**src/rtl/mdio_phy_responder.sv**
```systemverilog
// mdio_phy_responder
// Clause 22 MDIO management slave. MDC and MDIO are oversampled on sys_clk.
// The responder decodes read and write frames addressed to PHY_ADDR and
// serves a 32 x 16 register bank.
//
// Ports:
//   sys_clk, sys_rst_n   system clock, asynchronous active-low reset
//   mdc, mdio_in         management clock and pad-level MDIO (both async)
//   mdio_o, mdio_en      MDIO drive value and output enable (1 = drive)
//   reg_wr_en            one-cycle strobe when a register write commits
//   reg_wr_addr/data     address/data of that write, held until the next one
//   frame_err            one-cycle strobe on a write-frame turnaround error
//   fsm_state            current decoder state, for debug/checkers
//
// Handshake: reg_wr_en and frame_err are fire-and-forget strobes with no
// ready/backpressure; reg_wr_addr/reg_wr_data are valid in the strobe cycle.
module mdio_phy_responder #(
  parameter logic [4:0]  PHY_ADDR     = 5'd0,
  parameter int          PREAMBLE_LEN = 32,
  parameter logic [15:0] PHY_ID1      = 16'h0022,
  parameter logic [15:0] PHY_ID2      = 16'h1622
) (
  input  logic        sys_clk,
  input  logic        sys_rst_n,
  input  logic        mdc,
  input  logic        mdio_in,
  output logic        mdio_o,
  output logic        mdio_en,
  output logic        reg_wr_en,
  output logic [4:0]  reg_wr_addr,
  output logic [15:0] reg_wr_data,
  output logic        frame_err,
  output logic [2:0]  fsm_state
);

  typedef enum logic [2:0] {
    IDLE  = 3'd0,
    ST    = 3'd1,
    OP    = 3'd2,
    PHYAD = 3'd3,
    REGAD = 3'd4,
    TA    = 3'd5,
    WDATA = 3'd6,
    RDATA = 3'd7
  } state_t;

  localparam int CW = $clog2(PREAMBLE_LEN + 1);
  localparam logic [CW-1:0] PRE_MAX = CW'(PREAMBLE_LEN);

  // Synchronisers; mdc_s3 is the previous synchronised mdc for edge detect.
  logic mdc_s1, mdc_s2, mdc_s3;
  logic mdio_s1, mdio_s;
  logic mdc_rise;

  always_ff @(posedge sys_clk or negedge sys_rst_n) begin
    if (!sys_rst_n) begin
      mdc_s1  <= 1'b0;
      mdc_s2  <= 1'b0;
      mdc_s3  <= 1'b0;
      mdio_s1 <= 1'b0;
      mdio_s  <= 1'b0;
    end else begin
      mdc_s1  <= mdc;
      mdc_s2  <= mdc_s1;
      mdc_s3  <= mdc_s2;
      mdio_s1 <= mdio_in;
      mdio_s  <= mdio_s1;
    end
  end

  assign mdc_rise = mdc_s2 & ~mdc_s3;

  state_t          state;
  logic [CW-1:0]   pre_cnt;
  logic [3:0]      bit_cnt;
  logic            op_msb;
  logic            is_read;
  logic [4:0]      phyad;
  logic [4:0]      regad;
  // Shared shift register: read data snapshot at end of REGAD, or write
  // data being assembled during WDATA.
  logic [15:0]     shreg;
  logic [15:0]     bank [32];
  logic [15:0]     wr_word;

  assign wr_word   = {shreg[14:0], mdio_s};
  assign fsm_state = state;

  always_ff @(posedge sys_clk or negedge sys_rst_n) begin
    if (!sys_rst_n) begin
      state       <= IDLE;
      pre_cnt     <= '0;
      bit_cnt     <= '0;
      op_msb      <= 1'b0;
      is_read     <= 1'b0;
      phyad       <= '0;
      regad       <= '0;
      shreg       <= '0;
      mdio_o      <= 1'b1;
      mdio_en     <= 1'b0;
      reg_wr_en   <= 1'b0;
      reg_wr_addr <= '0;
      reg_wr_data <= '0;
      frame_err   <= 1'b0;
      for (int i = 0; i < 32; i++) bank[i] <= '0;
      bank[2] <= PHY_ID1;
      bank[3] <= PHY_ID2;
    end else begin
      reg_wr_en <= 1'b0;
      frame_err <= 1'b0;
      if (mdc_rise) begin
        case (state)
          IDLE: begin
            if (mdio_s) begin
              if (pre_cnt != PRE_MAX) pre_cnt <= pre_cnt + 1'b1;
            end else begin
              // This 0 is the first start bit when the preamble is complete.
              if (pre_cnt == PRE_MAX) state <= ST;
              pre_cnt <= '0;
            end
          end
          ST: begin
            bit_cnt <= '0;
            state   <= mdio_s ? OP : IDLE;
          end
          OP: begin
            if (bit_cnt == 4'd0) begin
              op_msb  <= mdio_s;
              bit_cnt <= 4'd1;
            end else begin
              bit_cnt <= '0;
              // 10 = read, 01 = write; equal bits are invalid opcodes.
              if (op_msb != mdio_s) begin
                is_read <= op_msb;
                state   <= PHYAD;
              end else begin
                state <= IDLE;
              end
            end
          end
          PHYAD: begin
            phyad <= {phyad[3:0], mdio_s};
            if (bit_cnt == 4'd4) begin
              bit_cnt <= '0;
              state   <= REGAD;
            end else begin
              bit_cnt <= bit_cnt + 4'd1;
            end
          end
          REGAD: begin
            regad <= {regad[3:0], mdio_s};
            if (bit_cnt == 4'd4) begin
              bit_cnt <= '0;
              if (phyad != PHY_ADDR) begin
                state <= IDLE;
              end else begin
                state <= TA;
                // Snapshot so a later write cannot tear this read.
                shreg <= bank[{regad[3:0], mdio_s}];
              end
            end else begin
              bit_cnt <= bit_cnt + 4'd1;
            end
          end
          TA: begin
            if (is_read) begin
              if (bit_cnt == 4'd0) begin
                mdio_en <= 1'b1;
                mdio_o  <= 1'b0;
                bit_cnt <= 4'd1;
              end else begin
                mdio_o  <= shreg[15];
                shreg   <= {shreg[14:0], 1'b0};
                bit_cnt <= '0;
                state   <= RDATA;
              end
            end else begin
              // Master must drive TA = 1 then 0 on a write.
              if (bit_cnt == 4'd0) begin
                if (!mdio_s) begin
                  frame_err <= 1'b1;
                  state     <= IDLE;
                end else begin
                  bit_cnt <= 4'd1;
                end
              end else begin
                bit_cnt <= '0;
                if (mdio_s) begin
                  frame_err <= 1'b1;
                  state     <= IDLE;
                end else begin
                  state <= WDATA;
                end
              end
            end
          end
          WDATA: begin
            shreg <= wr_word;
            if (bit_cnt == 4'd15) begin
              bit_cnt     <= '0;
              state       <= IDLE;
              reg_wr_en   <= 1'b1;
              reg_wr_addr <= regad;
              reg_wr_data <= wr_word;
              if (regad == 5'd0 && wr_word[15]) begin
                // Soft reset: reload defaults; reg0 default clears bit 15.
                for (int i = 0; i < 32; i++) bank[i] <= '0;
                bank[2] <= PHY_ID1;
                bank[3] <= PHY_ID2;
              end else if (regad != 5'd2 && regad != 5'd3) begin
                bank[regad] <= wr_word;
              end
            end else begin
              bit_cnt <= bit_cnt + 4'd1;
            end
          end
          RDATA: begin
            if (bit_cnt == 4'd15) begin
              mdio_en <= 1'b0;
              mdio_o  <= 1'b1;
              bit_cnt <= '0;
              state   <= IDLE;
            end else begin
              mdio_o  <= shreg[15];
              shreg   <= {shreg[14:0], 1'b0};
              bit_cnt <= bit_cnt + 4'd1;
            end
          end
          default: state <= IDLE;
        endcase
      end
    end
  end

endmodule

```
**config.mk**
```make
export PLATFORM = asap7
export DESIGN_NAME = mdio_phy_responder
export DESIGN_NICKNAME = d
export VERILOG_FILES = /design/src/rtl/mdio_phy_responder.sv
export SDC_FILE = /design/constraint.sdc
export NUM_CORES = 1
export LEC_CHECK = 0
export BUFFER_PORTS_ARGS = -buffer_cell BUFx2_ASAP7_75t_R
export CORE_MARGIN = 3
export CORE_UTILIZATION = 50
export CORNER = BC
export DETAILED_ROUTE_END_ITERATION = 10
export GPL_TIMING_DRIVEN = 1
export PLACE_DENSITY = 0.73
export SYNTH_ARGS = -nofsm -noshare
export SYNTH_HDL_FRONTEND = slang
export SYNTH_SLANG_ARGS = --single-unit
```
**constraint.sdc**
```tcl
# times in ps, capacitances in fF
create_clock -name sys_clk -period 340 [get_ports sys_clk]
set_clock_uncertainty 20 [all_clocks]
set_input_delay 34 -clock sys_clk [delete_from_list [all_inputs] [get_ports sys_clk]]
set_output_delay 34 -clock sys_clk [all_outputs]
set_load 1 [all_outputs]
```
==> flow_metrics.py, run 1 <==
metrics = {
    "drt": {
        "dr.first_iter.drc_count": 894,
        "dr_wl_m3_um": 5720,
        "wl_m4_um": 2020,
        "drc_errors": 0,
        "wirelength_um": 11400,
        "vias": 31400,
        "highest_layer": "M6",
        "drt-pass1-iter-count": 4,
        "wl_m2_um": 3480,
        "viasPerCell": 8.76,
        "drtAntennaViolNets": 0,
        "wl_per_cell_um": 3.19,
    },
    "synth": {
        "ys_ff_latch": 582,
        "avgSynthCellArea_um2": 0.158,
        "async_flop_share": 1.00,
        "synth_flop_cell": "DFFASRHQNx1",
        "synthCells": 2798,
        "synth_warnings": 1,
        "syn-cell-area_um2": 442,
        "yosysUniqueCellTypes": 44,
        "synth.yosys.seq_area_share": 0.499,
    },
    "place": {
        "dp_cells": 3507,
        "gp_congestion": 0.637,
        "port_buffers": 31,
        "hpwlAfterDp_um": 7680,
        "dp_slack_ps": 39.2,
    },
    "power": {
        "power_frac_seq": 0.388,
        "p_comb_frac": 0.092,
        "p_sw_mw": 1.16,
        "p_clk_frac": 0.519,
        "ir_drop_v": 0.00550,
        "p_int_mw": 2.52,
        "p_leak_nw": 221,
        "p_per_area_mw_per_mm2": 7680,
        "switching_share": 0.316,
    },
    "run_status": {
        "outcome": "finished with violations",
        "violations": "hold timing",
    },
    "critical_path": {
        "start_kind": "register",
        "critical_path.top_delay_family": "compound AO/OA/AOI/OAI gates",
        "cp.arrival_ps": 373,
        "cp_slowest_stage_delay_ps": 58,
        "required_ps": 390,
        "critPathBufInv": 2,
        "reg2reg_slack_ps": 17,
        "crit_path_max_fanout": 33,
        "cp_slowest_cell": "DFFASRHQNx1",
        "path_class": "reg2reg",
        "crit_path_end_kind": "register",
        "crit_chain": "BUFx6f, BUFx3, OR2x2, OAI21x1, AO222x2, OA21x2, AO32x1, AO22x1",
    },
    "job": {
        "cap_violations": 0,
    },
    "sta": {
        "finalHoldViolCount": 2,
        "fin_ws_ps": 16.9,
        "rsz0062_at_grt": "false",
        "setup_tns_ps": 0,
        "drv_slew": 0,
        "layout_min_cycle_time_ps": 323,
        "relSlewSlack": 0.232,
        "max_freq_mhz": 3100,
        "tightest_slew_ps": 246,
        "setup_violations": 0,
        "hold_ws_ps": -4.49,
        "fin_crit_sh": 0.950,
    },
    "global_routing": {
        "overflow": 0,
        "grt_pass1_vias": 26600,
        "grt_pass1_wl_um": 16800,
        "grt_max_degree": 98,
        "track_usage": 0.103,
    },
    "clocking": {
        "clk_latency_ps": 82,
        "cts_buffers": 31,
        "cts-root-buf": "BUFx8",
        "cts_tree": "built",
        "cts_buffer_depth": 3,
        "cts_resized": 0,
        "clkSlewWorstSetupHoldPaths_ps": 16,
        "tritoncts_num_sinks": 582,
        "cts_setup_buffers": 0,
        "cts_htree_levels": 1,
    },
    "floorplan": {
        "fp.dieW_um": 35.7,
        "start_util": 0.506,
        "die_h_um": 35.7,
        "core_um2": 874,
        "rows": 109,
        "die_area_mm2": 0.00128,
        "ios": 32,
    },
    "finish": {
        "finalNonFillerCells": 3582,
        "fillers": 4155,
        "synthToLayoutAreaGrowth_pct": 8.58,
        "nNetsFinal": 3291,
        "fin_util": 0.549,
        "layout-drive-gt1-share": 0.186,
        "insertedDiodeCount": 0,
    },
    "worst_hold_path": {
        "hold_class": "in2async",
    },
}
[worst register-to-register path, stage by stage (launching register included)]
cell and delay (ps):
DFFASRHQNx1 58, BUFx6f 26, BUFx3 68, OR2x2 36
OAI21x1 9, AO222x2 35, OA21x2 19, AO32x1 22
AO22x1 19
[placed cells by master (no fill, tap or decap), types with 2 or more instances in the layout]
| cell type | n |
|---|---|
| BUFx3 | 96 |
| AO33x2 | 2 |
| TIEHIx1 | 582 |
| AO221x1 | 5 |
| AND4x1 | 8 |
| NAND2x1 | 137 |
| BUFx12 | 7 |
| NOR2x1 | 76 |
| OR5x1 | 7 |
| OAI21x1 | 240 |
| OR3x1 | 220 |
| INVx1 | 188 |
| AND5x1 | 7 |
| BUFx16f | 28 |
| INVx4 | 3 |
| BUFx2 | 54 |
| INVx2 | 3 |
| DFFASRHQNx1 | 582 |
| AO222x2 | 14 |
| OA21x2 | 55 |
| XNOR2x2 | 3 |
| NAND2x2 | 20 |
| AO22x1 | 15 |
| OR4x1 | 63 |
| AO32x1 | 15 |
| BUFx8 | 6 |
| AND3x1 | 55 |
| OA211x2 | 103 |
| INVx3 | 10 |
| OA222x2 | 7 |
| AO21x1 | 149 |
| OAI22x1 | 319 |
| OR2x2 | 57 |
| OA31x2 | 2 |
| BUFx6f | 38 |
| AND2x2 | 99 |
| AOI21x1 | 24 |
| AOI211x1 | 2 |
[what timing repair did]
action,4_1_cts,5_1_grt
setup endpoints to repair,0,0
hold buffers,20,0
endpoints found under the hold margin,296,0
[state kept, by name, summed over array words and instances (netlist names)]
| signal | cells |
|---|---|
| mdio_s | 1 |
| mdio_en | 1 |
| reg_wr_addr | 5 |
| mdio_s1 | 1 |
| shreg | 16 |
| bank | 511 |
| regad | 5 |
| fsm_state | 3 |
| reg_wr_data | 16 |
| phyad | 5 |
| mdc_s2 | 1 |
| mdio_o | 1 |
| op_msb | 1 |
| is_read | 1 |
| bit_cnt | 4 |
| mdc_s3 | 1 |
| mdc_s1 | 1 |
| frame_err | 1 |
| pre_cnt | 6 |
| reg_wr_en | 1 |
[logic make-up (layout without fill, tap and decap cells)]
family | count (synthesis) | after routing | synth area share
other | 1 | 582 | 0.0000989
and+or+nand+nor | 753 | 753 | 0.155
DFF | 582 | 582 | 0.499
AOI/OAI and AO/OA | 955 | 955 | 0.266
buffers and inverters | 504 | 434 | 0.0782
xor gates and xnor gates | 3 | 3 | 0.00109
[through the flow]
| step | power (mW) | instance area, µm² | hold slack, ps |
|---|---|---|---|
| 4_1_cts | 3.68 | 480 | 7.18 |
| 3_3_place_gp | 1.79 | 466 | 12.3 |
| 3_5_place_dp | 1.80 | 466 | 12.4 |
| 5_1_grt | 3.77 | 480 | 3.07 |
| 6_report | 3.69 | 480 | -4.49 |
| 2_1_floorplan | 1.71 | 468 | -11.8 |
[layer usage]
layer | up-vias | global-route usage
M2 | 17800 | 0.244
M3 | 3112 | 0.212
M7 | - | 0
M6 | 0 | 0
M1 | 10300 | -
M5 | 7 | 0.0135
M4 | 171 | 0.0334
[area by class of cell]
| type | instances | area (µm²) | area share |
|---|---|---|---|
| Clock buffer | 44 | 11.8 | 0.0245 |
| Tie cell | 582 | 25.5 | 0.0530 |
| Clock inverter | 11 | 0.846 | 0.00176 |
| Tap cell | 273 | 7.96 | 0.0166 |
| Sequential cell | 582 | 221 | 0.459 |
| Multi-Input combinational cell | 1711 | 187 | 0.390 |
| Timing Repair Buffer | 185 | 17.8 | 0.0370 |
| Inverter | 194 | 8.65 | 0.0180 |
[final timing paths]
check	start	end	cells past startpoint
worst max-delay path	regad[0]	shreg[4]	8
worst min-delay path	sys_rst_n	bank[154]	6
worst max register to register	regad[0]	shreg[4]	8
worst min register to register	mdc_s1	mdc_s2	1
max in group asynchronous	sys_rst_n	bank[431]	8
min in group sys_clk	mdc_s1	mdc_s2	1
[synth_stat cells, types with 19 or more instances]
master	count	area share
AO21x1	149	0.029
OAI22x1	319	0.11
NAND2x2	19	0.0063
OR3x1	220	0.044
AND3x1	55	0.011
AOI21x1	24	0.0063
INVx1	190	0.019
NOR2x1	76	0.015
OR2x2	57	0.011
DFFASRHQNx1	582	0.50
NAND2x1	138	0.027
BUFx2	248	0.041
OA211x2	103	0.027
OAI21x1	240	0.063
OR4x1	63	0.015
BUFx3	36	0.0071
OA21x2	55	0.013
AND2x2	100	0.020
[power by group through the flow]
stage | clock network (mW) | registers, mW | logic, mW
4_1_cts | 1.92 | 1.43 | 0.333
2_1_floorplan | 0 | 1.46 | 0.251
6_report | 1.92 | 1.43 | 0.341
3_3_place_gp | 0 | 1.47 | 0.325
3_5_place_dp | 0 | 1.47 | 0.327
5_1_grt | 1.98 | 1.43 | 0.357
(Power assumes the default switching activity.)
==> inputs of run 2 (changes only) <==
CORE_UTILIZATION = 40   (was 50)
PLACE_DENSITY = 0.62   (was 0.73)
==> run 2 against run 1 <==
Compared with the run above:
- the flow now finishes without violations
- total power increased by 3.2%
- wire length rose by 5.4%
- die area up 21%
- setup slack lost 3.7 ps
- critical path type unchanged
- combinational power grew 2%
- register-to-register slack worse by 4 ps
- worst hold slack improved by 8.8 ps
- first-iteration DRC count is 3.8% lower
- clock-buffer cell count up 6
- global-route usage down 1.2 points
- flip-flop and latch count is the same
- highest routed layer unchanged
==> flow_metrics.py, run 2 (same netlist as run 1, synthesis figures left out) <==
metrics = {
    "run_status": {
        "outcome": "finished, final reports clean",
    },
    "critical_path": {
        "crit_path_max_fanout": 67,
        "start_kind": "register",
        "critical_path.top_delay_family": "compound AO/OA/AOI/OAI gates",
        "required_ps": 385,
        "crit_path_end_kind": "register",
        "cp.arrival_ps": 372,
        "path_class": "reg2reg",
        "critPathBufInv": 3,
        "path_common_cell": "BUFx6f",
        "cp_slowest_stage_delay_ps": 77,
        "crit_chain": "INVx3, BUFx6f, BUFx6f, OAI21x1, AO222x2, OA21x2, AO32x1, AO22x1",
        "cp_slowest_cell": "DFFASRHQNx1",
    },
    "finish": {
        "fin_util": 0.443,
        "nNetsFinal": 3313,
        "insertedDiodeCount": 0,
        "multi_input_area_um2": 187,
        "largest_register_ffs": 511,
        "mostFrequentLayoutCells": "DFFASRHQNx1 (582), TIEHIx1 (582), OAI22x1 (319)",
        "layout-drive-gt1-share": 0.191,
        "regMostFlops": "bank",
        "seqCellArea_um2": 221,
        "fillers": 5298,
        "synthToLayoutAreaGrowth_pct": 9.65,
        "reg_top3": "bank: 511 flops, reg_wr_data: 16 flops, shreg: 16 flops",
    },
    "sta": {
        "fin_ws_ps": 13.2,
        "tightest_slew_ps": 167,
        "setup_violations": 0,
        "hold_ws_ps": 4.28,
        "setup_tns_ps": 0,
        "finalHoldViolCount": 0,
        "layout_min_cycle_time_ps": 327,
        "rsz0062_at_grt": "false",
        "drv_slew": 0,
        "max_freq_mhz": 3060,
        "fin_crit_sh": 0.961,
        "relSlewSlack": 0.478,
    },
    "drt": {
        "wl_per_cell_um": 3.32,
        "wirelength_um": 12100,
        "vias": 31500,
        "drtAntennaViolNets": 0,
        "viasPerCell": 8.66,
        "drc_errors": 0,
        "dr.first_iter.drc_count": 860,
        "drt-pass1-iter-count": 4,
    },
    "clocking": {
        "cts_tree": "built",
        "cts_buffers": 34,
        "clk_latency_ps": 77,
        "cts_resized": 0,
        "cts-root-buf": "BUFx8",
        "cts_buffer_depth": 3,
        "tritoncts_num_sinks": 582,
        "clkSlewWorstSetupHoldPaths_ps": 16,
        "cts_htree_levels": 2,
    },
    "floorplan": {
        "ios": 32,
        "start_util": 0.404,
        "core_mm2": 0.00109,
        "die_h_um": 39.2,
        "die_area_mm2": 0.00154,
        "fp.dieW_um": 39.2,
        "rows": 122,
    },
    "global_routing": {
        "grt_max_degree": 68,
        "overflow": 0,
        "grt_pass1_vias": 26300,
        "grt_pass1_wl_um": 17500,
        "track_usage": 0.0914,
    },
    "place": {
        "hpwlAfterDp_um": 7980,
        "gp_congestion": 0.596,
        "port_buffers": 31,
        "dp_slack_ps": 34.2,
    },
    "power": {
        "total_power_mw": 3.81,
        "p_per_area_mw_per_mm2": 7850,
        "ir_drop_v": 0.00629,
        "p_leak_nw": 224,
    },
    "job": {
        "cap_violations": 0,
    },
    "worst_hold_path": {
        "hold_class": "in2async",
    },
}
## run 2: cell types whose count changed in the layout (fill, tap and decap cells not counted), moves of 2 or more
cell	before	now
BUFx3	96	112
BUFx8	6	14
INVx3	10	3
BUFx6f	38	44
BUFx12	7	2
BUFx16f	28	30
BUFx2	54	52
CKINVDCx12	0	2
## run 2: per-stage QoR
| step | instance area (µm²) | std cells |
|---|---|---|
| finish | 485 | 3638 |
| global route | 485 | 3638 |
| CTS | 485 | 3638 |
| detailed placement | 469 | 3562 |
| global placement | 469 | 3562 |
| floorplan | 468 | 3379 |
## run 2: worst reg2reg max path, stage delays in order (launching register included)
cell and delay (ps):
DFFASRHQNx1 77, INVx3 23, BUFx6f 38, BUFx6f 49, OAI21x1 14, AO222x2 32
OA21x2 17, AO32x1 24, AO22x1 21
## run 2: where the power goes
group | switching [mW] | internal (mW)
registers | 0.0168 | 1.41
clock network | 0.965 | 1.06
logic | 0.235 | 0.115
total | 1.22 | 2.59
## run 2: area by class of cell
type | count | share of cell area
clock inverters | 9 | 0.00337
clock buffers | 50 | 0.0262
multi-input cells | 1711 | 0.386
flip-flops and latches | 582 | 0.455
tie cells | 582 | 0.0525
inverters | 194 | 0.0178
well taps | 306 | 0.0184
repair buffers | 204 | 0.0409
## run 2: worst paths after layout
kind | cells after the start | from | slack, ps | to
max reg2reg | 8 | regad[0] | 13 | shreg[10]
min in group sys_clk | 7 | mdc | 10 | mdc_s1
min reg2reg | 1 | mdio_s1 | 12 | mdio_s
max in group asynchronous | 7 | sys_rst_n | 123 | bank[201]
max | 8 | regad[0] | 13 | shreg[10]
min | 5 | sys_rst_n | 4 | bank[198]
## run 2: timing repair
action / in CTS / in global routing
setup buffers: 0 / 0
hold endpoints to repair: 255 / 0
hold buffers: 17 / 0
## run 2: metal layers
layer  GRT usage  wire length [µm]
M6             0                 3
M4        0.0268              1610
M2         0.225              4430
M3         0.182              5820
M5        0.0113               193
M7             0                 0
==> inputs of run 3 (changes only) <==
CTS_BUF_LIST = BUFx8_ASAP7_75t_R BUFx16f_ASAP7_75t_R   (was unset)
==> run 3 against run 2 <==
Compared with the run above:
- non-clock buffer count did not move
- sequential power barely moved
- cell count did not move
- core utilization barely moved
- total power fell by 1.4%
- combinational power barely moved
- clock-buffer cell count fell by 7
- clock power fell by 3%
- wire length rose by 0.21%
- flip-flop and latch count did not move
==> flow_metrics.py, run 3 (same netlist as run 1, synthesis figures left out) <==
metrics = {
    "run_status": {
        "outcome": "finished, final reports clean",
    },
    "floorplan": {
        "ios": 32,
        "die_area_mm2": 0.00154,
        "fp.dieW_um": 39.2,
        "rows": 122,
        "die_h_um": 39.2,
        "start_util": 0.404,
        "core_mm2": 0.00109,
    },
    "finish": {
        "fillers": 5302,
        "insertedDiodeCount": 0,
        "largest_register_ffs": 511,
        "regMostFlops": "bank",
        "fin_area_um2": 484,
        "layout-drive-gt1-share": 0.190,
        "multi_input_area_um2": 187,
        "nNetsFinal": 3313,
        "seqCellArea_um2": 221,
        "synthToLayoutAreaGrowth_pct": 9.54,
        "reg_top3": "bank: 511 flops, reg_wr_data: 16 flops, shreg: 16 flops",
        "mostFrequentLayoutCells": "DFFASRHQNx1 (582), TIEHIx1 (582), OAI22x1 (319)",
    },
    "place": {
        "hpwlAfterDp_um": 7980,
        "gp_congestion": 0.596,
        "port_buffers": 31,
        "placedInstanceArea_um2": 469,
    },
    "critical_path": {
        "required_ps": 374,
        "cp.arrival_ps": 363,
        "crit_path_max_fanout": 33,
        "start_kind": "register",
        "crit_path_end_kind": "register",
        "cp_slowest_stage_delay_ps": 77,
        "cp_slowest_cell": "DFFASRHQNx1",
        "crit_chain": "AND2x2, AND5x1, AND2x4, BUFx6f, OR3x1, OAI21x1",
        "path_class": "reg2reg",
    },
    "clocking": {
        "cts_buffers": 34,
        "cts_resized": 0,
        "tritoncts_num_sinks": 582,
        "cts_buffer_depth": 3,
        "clk_latency_ps": 77,
        "cts_tree": "built",
        "holdBufCountCts": 17,
        "cts_htree_levels": 2,
        "cts-root-buf": "BUFx8",
        "clkSlewWorstSetupHoldPaths_ps": 17,
        "cts_setup_buffers": 0,
    },
    "drt": {
        "wl_m2_um": 4440,
        "drt-pass1-iter-count": 4,
        "dr.first_iter.drc_count": 842,
        "wl_per_cell_um": 3.32,
        "drc_errors": 0,
        "viasPerCell": 8.69,
        "drtAntennaViolNets": 0,
        "highest_layer": "M5",
        "vias": 31600,
        "wirelength_um": 12100,
        "wl_m4_um": 1610,
        "dr_wl_m3_um": 5840,
    },
    "sta": {
        "setup_violations": 0,
        "max_freq_mhz": 3040,
        "layout_min_cycle_time_ps": 329,
        "setup_tns_ps": 0,
        "rsz0062_at_grt": "false",
        "fin_crit_sh": 0.969,
        "drv_slew": 0,
        "relSlewSlack": 0.453,
        "tightest_slew_ps": 175,
        "finalHoldViolCount": 0,
    },
    "global_routing": {
        "grt_pass1_vias": 26300,
        "grt_pass1_wl_um": 17500,
        "track_usage": 0.0914,
        "grt_max_degree": 68,
        "overflow": 0,
    },
    "power": {
        "p_per_area_mw_per_mm2": 7750,
        "p_leak_nw": 224,
        "ir_drop_v": 0.00630,
    },
    "job": {
        "cap_violations": 0,
    },
    "worst_hold_path": {
        "hold_class": "in2async",
    },
}
[run 3: changes by cell type in the layout (fill, tap and decap cells not counted), sizes merged]
cell,change
BUF,-7
INV,+7
[run 3: per-layer routing]
metal	global-route usage	vias up
M4	0.0268	105
M2	0.225	18800
M7	0	-
M1	-	10300
M6	0	0
M5	0.0115	0
M3	0.182	2343
[run 3: worst max-delay path: cells and delay by family (launching register included)]
kind,cells,cell delay (ps)
AND/OR/NAND/NOR,4,142
flip-flops,1,77
buffers and inverters,1,28
AO/OA/AOI/OAI,1,7
[run 3: report_power, final]
group | switching (mW) | total [mW] | internal (mW)
Combinational | 0.235 | 0.350 | 0.115
Sequential | 0.0169 | 1.43 | 1.41
Clock | 0.964 | 1.97 | 1.01
Total | 1.22 | 3.75 | 2.54
[run 3: layout make-up]
cell class / count / area share
sequential: 582 / 0.455
clock inverter: 16 / 0.00406
tap: 306 / 0.0184
timing repair buffer: 204 / 0.0409
multi-input combinational: 1711 / 0.386
inverter: 194 / 0.0178
clock buffer: 43 / 0.0246
tie: 582 / 0.0526
[run 3: worst paths after layout]
check	start	end	slack, ps	cells past startpoint
max reg2reg	regad[0]	bank[211]	11	6
max	regad[0]	bank[211]	11	6
min reg2reg	mdio_s1	mdio_s	12	1
min	sys_rst_n	bank[218]	6	5
max in group asynchronous	sys_rst_n	bank[201]	124	7
min in group sys_clk	mdc	mdc_s1	9	7
[run 3: metrics by stage]
stage	total power, mW	std cells	hold WS, ps	worst slack (ps)	utilization
2_1_floorplan	1.71	3379	-11.8	70.2	-
3_3_place_gp	1.81	3562	12.3	32.6	0.429
3_5_place_dp	1.81	3562	12.2	34.2	0.429
4_1_cts	3.77	3638	0.247	22.6	0.443
5_1_grt	3.86	3638	0.674	8.52	0.443
6_report	3.75	3638	5.71	10.6	0.443
